## config.mk

```make
export PLATFORM = asap7
export DESIGN_NAME = move_sequencer
export DESIGN_NICKNAME = d
export VERILOG_FILES = /design/src/rtl/maze_pkg.sv /design/src/rtl/move_sequencer_corner_addr.sv /design/src/rtl/move_sequencer.sv
export SDC_FILE = /design/constraint.sdc
export NUM_CORES = 1
export LEC_CHECK = 0
export BUFFER_PORTS_ARGS = -buffer_cell BUFx4_ASAP7_75t_R
export CELL_PAD_IN_SITES_DETAIL_PLACEMENT = 1
export CELL_PAD_IN_SITES_GLOBAL_PLACEMENT = 2
export CORE_AREA = 1 1 13.1 13.3
export CORNER = BC
export CTS_CLUSTER_DIAMETER = 10
export CTS_CLUSTER_SIZE = 8
export DETAILED_ROUTE_END_ITERATION = 8
export DIE_AREA = 0 0 14.1 14.3
export PLACE_DENSITY_LB_ADDON = 0.08
export SLEW_MARGIN = 20
export SYNTH_ARGS = -nofsm -noshare
export SYNTH_HDL_FRONTEND = slang
export SYNTH_SLANG_ARGS = --single-unit
```

## constraint.sdc

```tcl
# times in ps, capacitances in fF
create_clock -name clk -period 351 [get_ports clk]
set_clock_uncertainty 5 [all_clocks]
set_input_delay 17.55 -clock clk [delete_from_list [all_inputs] [get_ports clk]]
set_output_delay 17.55 -clock clk [all_outputs]
set_load 1 [all_outputs]
```

## src/rtl/maze_pkg.sv

```systemverilog
// Shared maze-game constants, direction and sequencer state encodings.
package maze_pkg;

    localparam int SCREEN_W   = 640;
    localparam int SCREEN_H   = 480;
    localparam int CELL_SHIFT = 4;

    typedef enum logic [1:0] {
        DIR_UP,
        DIR_DOWN,
        DIR_LEFT,
        DIR_RIGHT
    } dir_t;

    typedef enum logic [2:0] {
        ST_IDLE,
        ST_CALC,
        ST_REQ,
        ST_WAIT,
        ST_COMMIT
    } state_t;

    // Buttons are active-low; priority is up > down > left > right.
    function automatic dir_t pickDir(input logic up, input logic down,
                                     input logic left, input logic right);
        if (!up)        return DIR_UP;
        else if (!down) return DIR_DOWN;
        else if (!left) return DIR_LEFT;
        else            return DIR_RIGHT;
    endfunction

endpackage

```

## src/rtl/move_sequencer_corner_addr.sv

```systemverilog
// Maps a candidate sprite position and corner index to the wall-map cell
// containing that corner. k[0] selects the right edge, k[1] the bottom edge.
module corner_addr
    import maze_pkg::*;
#(
    parameter int SIZE = 15
) (
    input  logic [9:0] candX,
    input  logic [8:0] candY,
    input  logic [1:0] k,
    output logic [5:0] cx,
    output logic [4:0] cy
);

    localparam logic [9:0] OFF_X = 10'(SIZE - 1);
    localparam logic [8:0] OFF_Y = 9'(SIZE - 1);

    logic [9:0] px;
    logic [8:0] py;

    // Corner pixel, then drop the in-cell offset bits.
    always_comb begin
        px = candX + (k[0] ? OFF_X : 10'd0);
        py = candY + (k[1] ? OFF_Y : 9'd0);
        cx = 6'(px >> CELL_SHIFT);
        cy = 5'(py >> CELL_SHIFT);
    end

endmodule

```

## src/rtl/move_sequencer.sv

```systemverilog
// Player movement sequencer: on each game tick, tries one STEP in the held
// direction, checks all four sprite corners against the shared wall map, and
// commits the move only if every corner is free. Latches arrival in the goal.
module move_sequencer
    import maze_pkg::*;
#(
    parameter int STEP    = 4,
    parameter int SIZE    = 15,
    parameter int START_X = 30,
    parameter int START_Y = 449,
    parameter int X_MAX   = SCREEN_W - 1 - SIZE,
    parameter int Y_MAX   = SCREEN_H - 1 - SIZE,
    parameter int GOAL_CX = 38,
    parameter int GOAL_CY = 1
) (
    input  logic       clk,
    input  logic       rst,
    input  logic       tick,
    input  logic       btn_up,
    input  logic       btn_down,
    input  logic       btn_left,
    input  logic       btn_right,
    output logic       wall_req,
    output logic [5:0] wall_cx,
    output logic [4:0] wall_cy,
    input  logic       wall_gnt,
    input  logic       wall_valid,
    input  logic       wall_hit,
    output logic [9:0] pos_x,
    output logic [8:0] pos_y,
    output logic       busy,
    output logic       overrun,
    output logic       goal_reached
);

    localparam logic [10:0] STEP_X  = 11'(STEP);
    localparam logic [9:0]  STEP_Y  = 10'(STEP);
    localparam logic [10:0] LIM_X   = 11'(X_MAX);
    localparam logic [9:0]  LIM_Y   = 10'(Y_MAX);
    localparam logic [9:0]  GOAL_X  = 10'(GOAL_CX);
    localparam logic [8:0]  GOAL_Y  = 9'(GOAL_CY);

    state_t      state;
    dir_t        dir;
    logic [1:0]  k;
    logic [9:0]  candX;
    logic [8:0]  candY;
    logic [10:0] nextX;
    logic [9:0]  nextY;
    logic        reject;
    logic        anyBtn;

    assign anyBtn = ~(btn_up & btn_down & btn_left & btn_right);

    // Candidate one bit wider than the position: a subtraction below zero
    // wraps into the top bit and lands above the limit, so a single compare
    // catches both underflow and overflow.
    always_comb begin
        nextX = {1'b0, pos_x};
        nextY = {1'b0, pos_y};
        case (dir)
            DIR_UP:    nextY = {1'b0, pos_y} - STEP_Y;
            DIR_DOWN:  nextY = {1'b0, pos_y} + STEP_Y;
            DIR_LEFT:  nextX = {1'b0, pos_x} - STEP_X;
            DIR_RIGHT: nextX = {1'b0, pos_x} + STEP_X;
            default:   ;
        endcase
        reject = (nextX > LIM_X) || (nextY > LIM_Y);
    end

    corner_addr #(.SIZE(SIZE)) uCorner (
        .candX (candX),
        .candY (candY),
        .k     (k),
        .cx    (wall_cx),
        .cy    (wall_cy)
    );

    // Move FSM; owns position, request and status registers.
    always_ff @(posedge clk) begin
        if (rst) begin
            state        <= ST_IDLE;
            dir          <= DIR_UP;
            k            <= 2'd0;
            candX        <= 10'(START_X);
            candY        <= 9'(START_Y);
            pos_x        <= 10'(START_X);
            pos_y        <= 9'(START_Y);
            busy         <= 1'b0;
            wall_req     <= 1'b0;
            overrun      <= 1'b0;
            goal_reached <= 1'b0;
        end else begin
            // busy covers CALC..COMMIT, so a tick on the COMMIT cycle counts.
            overrun <= tick & busy;
            case (state)
                ST_IDLE: begin
                    if (tick && !goal_reached && anyBtn) begin
                        dir   <= pickDir(btn_up, btn_down, btn_left, btn_right);
                        busy  <= 1'b1;
                        state <= ST_CALC;
                    end
                end
                ST_CALC: begin
                    if (reject) begin
                        busy  <= 1'b0;
                        state <= ST_IDLE;
                    end else begin
                        candX    <= nextX[9:0];
                        candY    <= nextY[8:0];
                        k        <= 2'd0;
                        wall_req <= 1'b1;
                        state    <= ST_REQ;
                    end
                end
                ST_REQ: begin
                    // Address comes from candX/candY/k, all frozen here.
                    if (wall_gnt) begin
                        wall_req <= 1'b0;
                        state    <= ST_WAIT;
                    end
                end
                ST_WAIT: begin
                    if (wall_valid) begin
                        if (wall_hit) begin
                            busy  <= 1'b0;
                            state <= ST_IDLE;
                        end else if (k != 2'd3) begin
                            k        <= k + 2'd1;
                            wall_req <= 1'b1;
                            state    <= ST_REQ;
                        end else begin
                            state <= ST_COMMIT;
                        end
                    end
                end
                ST_COMMIT: begin
                    pos_x <= candX;
                    pos_y <= candY;
                    if ((candX >> CELL_SHIFT) == GOAL_X && (candY >> CELL_SHIFT) == GOAL_Y)
                        goal_reached <= 1'b1;
                    busy  <= 1'b0;
                    state <= ST_IDLE;
                end
                default: begin
                    busy     <= 1'b0;
                    wall_req <= 1'b0;
                    state    <= ST_IDLE;
                end
            endcase
        end
    end

endmodule

```

==> qor.yml, run 1 <==
status:
  status: "finished clean"
critical_path:
  critPathLaunchType: "register"
  cp.buffers_inverters: 1
  end_kind: "register"
  crit_type: "reg -> reg"
  crit_family: "compound AO/OA/AOI/OAI gates"
  crit_chain: "OR2x2 > FAx1 > NOR2x1 > OA21x2 > OA33x2 > XNOR2x2 > AO221x1 > AO221x1 > OR2x2 > BUFx6f > AO21x1 > AOI21x1"
  cp.arrival_ps: 367
  crit_required_ps: 379
  cp_max_fo: 17
  cpMaxStageDelayCell: "DFFHQNx1"
  max_stage_delay_ps: 45
routing:
  vias: 3611
  viasPerCell: 6.81
  first_iter_violations: 49
  dr.pass1.iters: 3
  routedWlPerCell_um: 2.21
  wirelength_um: 1170
  drc: 0
  drtAntennaViolNets: 0
clocking:
  clock_latency_ps: 44
  clockBufferDepth: 2
  cts_buffers: 5
  cts_tree: "done"
  cts-root-buf: "BUFx4"
  h-tree-depth: 2
  clk_pin_slew_ps: 20
  cts_setup_buffers: 0
  clock-sinks: 49
timing:
  slew_viol_final: 0
  fin_ws_ps: 12.1
  setup_viol: 0
  fin_hold_ws_ps: 1.16
  hold_viol: 0
  slew_headroom: 0.631
  worst_pin_slew_ps: 118
  rsz0062_at_grt: "false"
  min_period_ps: 339
  tns_ps: 0
  period_share: 0.966
  timing.fmax_mhz: 2950
finish:
  fillerInstances: 915
  area_delta_synth_final_pct: 13.0
  nets: 451
  antenna_cells: 0
  drive_gt1_frac: 0.368
power_and_ir_drop:
  vdd_ir_drop_max_mv: 1.86
  swShare: 0.329
  p_sw_uw: 190
  power_density_nw_per_um2: 10600
  p_int_uw: 389
  seqPwrFrac: 0.451
  clkPwrFrac: 0.197
  combPwrFrac: 0.352
  p_leak_uw: 0.0391
synthesis:
  yosys_warnings: 1
  synth_area_leader_cell: "DFFHQNx1"
  synth-seq-area-share: 0.295
  synth_cell_type_count: 36
  synth_area_sq_um: 48.5
  synthFlopType: "DFFHQNx1"
  ys_seq_elements: 49
  synth_fp_nets: 417
  synth_top_area_frac: 0.295
  synthTopCellsByArea: "DFFHQNx1, NAND2x1, OA211x2"
  syn_avg_cell_area_sq_um: 0.120
  syn_inst: 405
  synth_async_sr_flop_share: 0
global_route:
  grt_pass1_vias: 3491
  grt_first_pass_wirelength_um: 1810
  grt_max_degree: 28
  grt_use_total: 0.0707
  overflow: 0
die:
  die-area_sq_um: 202
  placementRows: 45
  core-area_sq_um: 146
  pin_count: 44
  die_w_um: 14.1
  initial_core_util: 0.331
  die_y_um: 14.3
placement:
  place_congestion: 0.514
  place_ws_ps: 11.0
  hpwl_um: 883
  numPortBuffers: 43
min_path:
  min_path_type: "in -> reg"
job:
  max-cap-violations: 0
[power by group through the flow]
stage	logic (uW)	clock network, uW	registers, uW
3_3_place_gp	203	0	270
5_1_grt	213	122	263
2_1_floorplan	181	0	263
6_report	204	114	261
4_1_cts	205	116	261
3_5_place_dp	203	0	270
[repair_timing]
action / CTS / global route
setup endpoints to repair: 0 / 5
hold buffers: 5 / 0
endpoints found under the hold margin: 8 / 0
gates resized for setup: 0 / 2
[worst paths after layout]
| kind | from | endpoint | slack, ps | cells past startpoint |
|---|---|---|---|---|
| max | dir[0] | busy | 12 | 12 |
| min | btn_down | dir[1] | 1 | 3 |
| max reg2reg | dir[0] | busy | 12 | 12 |
| min reg2reg | goal_reached | goal_reached | 32 | 1 |
[registers in the layout (all words and copies together), names as in the netlist]
signal and flops:
k 2, candY 9, wall_req 1, overrun 1, state 3, dir 2, candX 10, goal_reached 1
busy 1, pos_x 10, pos_y 9
[cell type report]
cell class              count  area (sq um)  share of cell area
multi-input cells         274          28.8               0.526
flip-flops and latches     49          14.3               0.261
repair buffers             64          6.30               0.115
well taps                  90          2.62              0.0479
inverters                  45          2.00              0.0365
clock buffers               8         0.729              0.0133
[Yosys cell counts (3+ instances only)]
library cell	count
AOI211x1	4
AND3x1	11
OR4x1	7
NOR2x1	11
BUFx2	26
INVx1	44
OR2x2	10
XOR2x2	7
BUFx3	3
OR3x1	28
AND5x1	3
DFFHQNx1	49
AOI21x1	7
OA21x2	12
BUFx6f	5
NAND2x1	51
NAND3x1	4
OAI21x1	8
XNOR2x2	12
OA211x2	24
AO21x1	31
AND4x1	10
AND2x2	15
OR5x1	4
[tightest hold or removal path: cells and delay by family]
| family | cells | cell delay [ps] |
|---|---|---|
| AOI/OAI and AO/OA | 1 | 15 |
| buffers and inverters | 1 | 16 |
| and+or+nand+nor | 1 | 13 |
[kinds of logic after synthesis]
family | synth area share
compound gates | 0.230
flops | 0.295
fa+ha+maj | 0.00842
simple gates | 0.293
xor+xnor | 0.0628
buf+inv | 0.111
[placed cells by master, fill, tap and decap left out, types with 13 or more instances in the layout]
master,netlist,final
BUFx3,3,13
NAND2x1,51,51
BUFx4,0,48
DFFHQNx1,49,49
OA211x2,24,24
AND2x2,15,15
INVx1,44,43
OR3x1,28,28
AO21x1,31,31
[layer usage]
layer | vias up | global-route usage | share of wire | wire length, um
M2 | 2025 | 0.172 | 0.45 | 528
M1 | 1438 | - | - | -
M3 | 113 | 0.139 | 0.48 | 566
M5 | 0 | 0.0160 | 0.021 | 25
M6 | 0 | 0 | 0 | 0
M4 | 35 | 0.0152 | 0.043 | 50
M7 | - | 0 | 0 | 0
[through the flow]
stage / utilization / total power (uW) / std cells / area [sq um]
after floorplan: - / 444 / 405 / 48.6
after global placement: 0.367 / 473 / 517 / 53.6
after detailed placement: 0.367 / 473 / 517 / 53.6
after CTS: 0.374 / 583 / 530 / 54.7
after global routing: 0.374 / 598 / 530 / 54.8
final: 0.374 / 580 / 530 / 54.8
(Power assumes the default switching activity.)
==> inputs of run 2 (changes only) <==
--- a/config.mk
+++ b/config.mk
@@ -8,12 +8,12 @@
 export BUFFER_PORTS_ARGS = -buffer_cell BUFx4_ASAP7_75t_R
 export CELL_PAD_IN_SITES_DETAIL_PLACEMENT = 1
 export CELL_PAD_IN_SITES_GLOBAL_PLACEMENT = 2
-export CORE_AREA = 1 1 13.1 13.3
+export CORE_AREA = 1 1 12 12.2
 export CORNER = BC
 export CTS_CLUSTER_DIAMETER = 10
 export CTS_CLUSTER_SIZE = 8
 export DETAILED_ROUTE_END_ITERATION = 8
-export DIE_AREA = 0 0 14.1 14.3
+export DIE_AREA = 0 0 13 13.2
 export PLACE_DENSITY_LB_ADDON = 0.08
 export SLEW_MARGIN = 20
 export SYNTH_ARGS = -nofsm -noshare
==> constraint.sdc (replaced) <==
# times in ps, capacitances in fF
create_clock -name clk -period 420 [get_ports clk]
set_clock_uncertainty 5 [all_clocks]
set_input_delay 21 -clock clk [delete_from_list [all_inputs] [get_ports clk]]
set_output_delay 21 -clock clk [all_outputs]
set_load 1 [all_outputs]
==> run 2 against run 1 <==
Effect of this change:
- largest cell class unchanged
- die area shrank 15%
- power decreased by 16%
- critical endpoint is now candY[5]
- wire length is 7.5% lower
- worst hold slack worse by 0.17 ps
- register-to-register slack gained 29 ps
- via count fell by 2.7%
- cell area down 2.6%
- clock-buffer cell count down 2
==> qor.yml, run 2 (synthesis results as in run 1) <==
finish:
  final_area_sq_um: 53.3  # -2.6%
  area_delta_synth_final_pct: 9.98
  layout_commonest_cell: "NAND2x1"
  multiInputGateArea_sq_um: 28.8  # unchanged
  nets: 437  # -3.1%
  antenna_cells: 0  # unchanged
  final_cell_mix: "NAND2x1, DFFHQNx1, BUFx4"
  drive_gt1_frac: 0.344  # -0.0247
  biggestRegsByFlops: "candX (10), pos_x (10)"
  finalNonFillerCells: 507  # -4.3%
  fillerInstances: 803  # -12%
  register_area_sq_um: 14.3  # unchanged
clocking:
  clock_latency_ps: 44  # about the same
  cts-root-buf: "BUFx4"
  cts_tree: "done"
  clockBufferDepth: 2  # unchanged
  h-tree-depth: 2  # unchanged
  cts-resized-gates: 0  # unchanged
  clk_pin_slew_ps: 20  # about the same
  cts_buffers: 5  # unchanged
  clock-sinks: 49  # unchanged
timing:
  fin_ws_ps: 41.0  # +28.9 ps
  slew_headroom: 0.460  # -0.172
  rsz0062_at_grt: "false"
  setup_viol: 0  # unchanged
  tns_ps: 0  # unchanged
  timing.fmax_mhz: 2640  # -11%
  hold_viol: 0  # unchanged
  slew_viol_final: 0  # unchanged
  period_share: 0.902  # -0.0633
  min_period_ps: 379  # +40.1 ps
  worst_pin_slew_ps: 173  # +55.0 ps
die:
  pin_count: 44  # unchanged
  placementRows: 41  # -8.9%
  die-area_sq_um: 172  # -15%
  initial_core_util: 0.400  # +0.0682
  core-area_sq_um: 121  # -17%
  die_y_um: 13.2  # -7.7%
  die_w_um: 13  # -7.8%
routing:
  dr_wl_m4_um: 60  # +20%
  viasPerCell: 6.93  # +1.7%
  vias: 3512  # -2.7%
  drt-m2-wl_um: 475  # -10%
  routedWlPerCell_um: 2.13  # -3.3%
  drtAntennaViolNets: 0  # unchanged
  drc: 0  # unchanged
  top_layer: "M5"
  wl_m3_um: 523  # -7.6%
  wirelength_um: 1080  # -7.5%
  dr.pass1.iters: 4  # +1
  first_iter_violations: 90  # +84%
critical_path:
  crit_required_ps: 452  # +73 ps
  end_kind: "register"
  timing.rr.end: "candY[5]"
  r2r_slack_ps: 41  # +29 ps
  cp_max_fo: 24  # +7
  critPathLaunchType: "register"
  crit_type: "reg -> reg"
  cp.arrival_ps: 411  # +44 ps
  r2r_cells: 12  # unchanged
  reg2reg_from: "dir[0]"
  startpoint: "dir[0]"
global_route:
  grt_first_pass_wirelength_um: 1720  # -4.9%
  overflow: 0  # unchanged
  grt_pass1_vias: 3380  # -3.2%
  grt_use_total: 0.0787  # +0.00807
  grt_max_degree: 27  # -3.6%
placement:
  place_ws_ps: 39.0  # +27.9 ps
  numPortBuffers: 43  # unchanged
  dp.cells: 497  # -3.9%
  hpwl_um: 807  # -8.6%
  place_congestion: 0.528  # +2.6%
  dpl_cell_area_sq_um: 52.3  # -2.5%
power_and_ir_drop:
  p_sw_uw: 158  # -17%
  swShare: 0.323  # -0.00504
  vdd_ir_drop_max_mv: 3.54  # +90%
  seqPwrFrac: 0.449  # -0.002
  power_density_nw_per_um2: 9160  # -13%
  combPwrFrac: 0.336  # -0.016
  p_int_uw: 330  # -15%
  p_leak_uw: 0.0375  # -4.1%
  clkPwrFrac: 0.214  # +0.017
min_path:
  min_path_type: "in -> reg"
  worst_hold_path.endpoint: "dir[1]"
  hold_start: "btn_up"
  hold-path-cell-count: 3  # unchanged
status:
  status: "finished clean"
job:
  max-cap-violations: 0  # unchanged
==> run 2: cell count changes in the layout (fill, tap and decap cells not counted), sizes merged <==
cell and delta:
BUF -16, INV +1
==> run 2: critical path, stage by stage (launching register included) <==
cell and delay [ps]:
DFFHQNx1 56, OR2x2 36, FAx1 40, NOR2x1 19, OA21x2 21, OA33x2 29, XNOR2x2 20, AO221x1 21
AO221x1 25, OR2x2 32, BUFx6f 28, NAND2x1 11, OA211x2 20
==> run 2: layout make-up <==
cell class,instances,share of cell area
Tap cell,82,0.0448
Sequential cell,49,0.268
Multi-Input combinational cell,274,0.541
Timing Repair Buffer,50,0.0940
Clock buffer,6,0.0139
Inverter,45,0.0372
Clock inverter,1,0.00137
==> run 2: worst max path at each step <==
stage               slack, ps  endpoint
detailed placement         39  candX[3]
finish                     41  candY[5]
CTS                        43  candY[4]
global placement           43  candX[3]
global route               29  candY[4]
floorplan                  67  candY[4]
==> run 2: routing by layer <==
| layer | track usage | vias up |
|---|---|---|
| M5 | 0.0174 | 0 |
| M4 | 0.0172 | 32 |
| M1 | - | 1409 |
| M7 | 0 | - |
| M3 | 0.156 | 131 |
| M2 | 0.193 | 1940 |
| M6 | 0 | 0 |
==> run 2: per-stage QoR <==
stage / hold WS, ps / utilization / power [uW]
2_1_floorplan: 16.0 / - / 370
3_3_place_gp: 34.6 / 0.431 / 391
3_5_place_dp: 34.7 / 0.431 / 392
4_1_cts: 1.23 / 0.440 / 492
5_1_grt: 0.0542 / 0.440 / 505
6_report: 0.987 / 0.440 / 489
==> run 2: power groups by stage <==
stage | registers, uW | clock network [uW] | logic (uW)
floorplan | 219 | 0 | 151
global placement | 227 | 0 | 164
detailed placement | 227 | 0 | 164
CTS | 220 | 106 | 166
global route | 221 | 111 | 173
finish | 220 | 105 | 164
==> run 2: what timing repair did <==
item | CTS | global route
hold endpoints to repair | 6 | 0
hold buffers | 3 | 0
setup buffers | 0 | 0
==> inputs of run 3 (changes only) <==
--- a/config.mk
+++ b/config.mk
@@ -8,14 +8,16 @@
 export BUFFER_PORTS_ARGS = -buffer_cell BUFx4_ASAP7_75t_R
 export CELL_PAD_IN_SITES_DETAIL_PLACEMENT = 1
 export CELL_PAD_IN_SITES_GLOBAL_PLACEMENT = 2
-export CORE_AREA = 1 1 12 12.2
+export CORE_AREA = 1 1 12.4 12.6
 export CORNER = BC
 export CTS_CLUSTER_DIAMETER = 10
 export CTS_CLUSTER_SIZE = 8
 export DETAILED_ROUTE_END_ITERATION = 8
-export DIE_AREA = 0 0 13 13.2
+export DIE_AREA = 0 0 13.4 13.6
 export PLACE_DENSITY_LB_ADDON = 0.08
 export SLEW_MARGIN = 20
 export SYNTH_ARGS = -nofsm -noshare
 export SYNTH_HDL_FRONTEND = slang
+export SYNTH_HIERARCHICAL = 1
+export SYNTH_MINIMUM_KEEP_SIZE = 0
 export SYNTH_SLANG_ARGS = --single-unit
==> run 3 against run 2 <==
Effect of this change:
- maximum frequency shrank 3.7%
- register-to-register slack lost 15 ps
- first-iteration DRC count shrank 20%
- clock power grew 17%
- non-clock buffer count grew 7
- final cell count grew 8.9%
- critical path depth shrank 1
- clock-buffer cell count grew 2
- area after synthesis grew 9.7%
- sequential share of layout area shrank 2.6 points
- cell area grew 11%
==> qor.yml, run 3 <==
status:
  status: "finished clean"
routing:
  routedWlPerCell_um: 2.23  # +4.6%
  drc: 0  # unchanged
  drt-m2-wl_um: 537  # +13%
  first_iter_violations: 72  # -20%
  viasPerCell: 7.17  # +3.6%
  dr.pass1.iters: 3  # -1
  drtAntennaViolNets: 0  # unchanged
  vias: 3960  # +13%
  dr_wl_m4_um: 55  # -8.3%
  wl_m3_um: 606  # +16%
  wirelength_um: 1230  # +14%
clocking:
  clock_latency_ps: 44  # about the same
  cts-root-buf: "BUFx4"
  cts_tree: "done"
  clockBufferDepth: 2  # unchanged
  cts_setup_buffers: 0  # unchanged
  clk_pin_slew_ps: 22  # +2 ps
  cts_buffers: 5  # unchanged
  clock-sinks: 49  # unchanged
  h-tree-depth: 2  # unchanged
global_route:
  grt_max_degree: 30  # +11%
  grt_first_pass_wirelength_um: 1950  # +14%
  grt_use_total: 0.0848  # +0.00604
  overflow: 0  # unchanged
  grt_pass1_vias: 3793  # +12%
timing:
  min_period_ps: 394  # +14.7 ps
  worst_pin_slew_ps: 133  # -39.6 ps
  timing.fmax_mhz: 2540  # -3.7%
  rsz0062_at_grt: "false"
  slew_headroom: 0.583  # +0.124
  fin_hold_ws_ps: 0.989  # +0.00247 ps
  period_share: 0.937  # +0.0351
  slew_viol_final: 0  # unchanged
  hold_viol: 0  # unchanged
  tns_ps: 0  # unchanged
  setup_viol: 0  # unchanged
power_and_ir_drop:
  clkPwrFrac: 0.238  # +0.024
  power_density_nw_per_um2: 8750  # -4.4%
  combPwrFrac: 0.341  # +0.005
  p_int_uw: 350  # +5.9%
  p_leak_uw: 0.0410  # +9.5%
  seqPwrFrac: 0.422  # -0.027
  vdd_ir_drop_max_mv: 3.08  # -13%
  finalPower_uw: 517  # +5.8%
  swShare: 0.323  # -0.000924
  p_sw_uw: 167  # +5.5%
finish:
  area_delta_synth_final_pct: 11.0
  nets: 479  # +9.6%
  finalNonFillerCells: 552  # +8.9%
  biggestRegsByFlops: "candX (10), pos_x (10)"
  antenna_cells: 0  # unchanged
  layout_commonest_cell: "INVx1"
  final_cell_mix: "INVx1, DFFHQNx1, BUFx4"
  drive_gt1_frac: 0.346  # +0.00262
synthesis:
  syn_inst: 437  # +7.9%
  synth_area_sq_um: 53.2  # +9.7%
  syn_avg_cell_area_sq_um: 0.122  # +1.7%
  synth_fp_nets: 449  # +7.7%
  yosys_warnings: 33  # +32
die:
  die_w_um: 13.4  # +3.1%
  placementRows: 42  # +2.4%
  initial_core_util: 0.414  # +0.0140
  core-area_sq_um: 129  # +6.0%
  die_y_um: 13.6  # +3.0%
  pin_count: 44  # unchanged
  die-area_sq_um: 182  # +6.2%
placement:
  dp.cells: 538  # +8.2%
  numPortBuffers: 43  # unchanged
  place_congestion: 0.519  # -1.6%
  hpwl_um: 933  # +16%
critical_path:
  crit_required_ps: 451  # about the same
  critPathLaunchType: "register"
  end_kind: "register"
  cp.arrival_ps: 425  # +14 ps
  cp_max_fo: 23  # -4.2%
  crit_type: "reg -> reg"
min_path:
  min_path_type: "in -> reg"
job:
  max-cap-violations: 0  # unchanged
run 3: cell count changes in the layout (fill, tap and decap cells not counted), sizes merged, moves of 4 or more:
cell    delta
XNOR2      +4
OR3        -4
BUF        +9
AND3      +15
INV       +15
AOI211    +10
NOR2       -5
OR2        -4
run 3: final timing paths:
kind             from  endpoint  slack [ps]  depth (start not counted)
max            dir[0]  candY[7]          26                         11
min          btn_down    dir[1]           1                          3
max reg2reg    dir[0]  candY[7]          26                         11
min reg2reg      busy      busy          35                          1
run 3: cell type report:
cell class | count | area [sq um]
timing repair buffer | 57 | 5.53
inverter | 61 | 2.89
tap | 84 | 2.45
multi-input combinational | 293 | 32.8
clock buffer | 8 | 1.05
fill | 860 | 69.5
sequential | 49 | 14.3
run 3: repair_timing:
item	4_1_cts	5_1_grt
endpoints found under the hold margin	6	0
gates resized for setup	0	0
hold buffers	6	0
run 3: power groups by stage:
stage                     sequential [uW]  combinational [uW]  clock (uW)
after global placement                226                 175           0
after global routing                  219                 184         129
after CTS                             218                 177         124
final                                 218                 176         123
after detailed placement              226                 175           0
after floorplan                       221                 150           0
run 3: metal layers:
layer | up-vias | global-route usage | share of wire
M7 | - | 0 | 0
M6 | 0 | 0 | 0
M4 | 34 | 0.0147 | 0.045
M2 | 2214 | 0.203 | 0.44
M5 | 0 | 0.0191 | 0.026
M1 | 1557 | - | -
M3 | 155 | 0.173 | 0.49
run 3: metrics by stage:
step / worst slack, ps / instance area, sq um / util
floorplan: 77.3 / 53.2 / -
global placement: 32.9 / 57.6 / 0.448
detailed placement: 28.6 / 57.6 / 0.448
CTS: 30.5 / 59.0 / 0.459
global route: 15.7 / 59.0 / 0.459
finish: 26.3 / 59.0 / 0.459
run 3: critical path: stages, from the launching register on:
cell and delay (ps):
DFFHQNx1 68, NOR2x2 30, INVx4 10, FAx1 26, BUFx3 23, AND5x1 31, AO31x2 20, XNOR2x2 26
OA221x2 25, OA21x2 38, NAND2x2 44, AO211x2 28
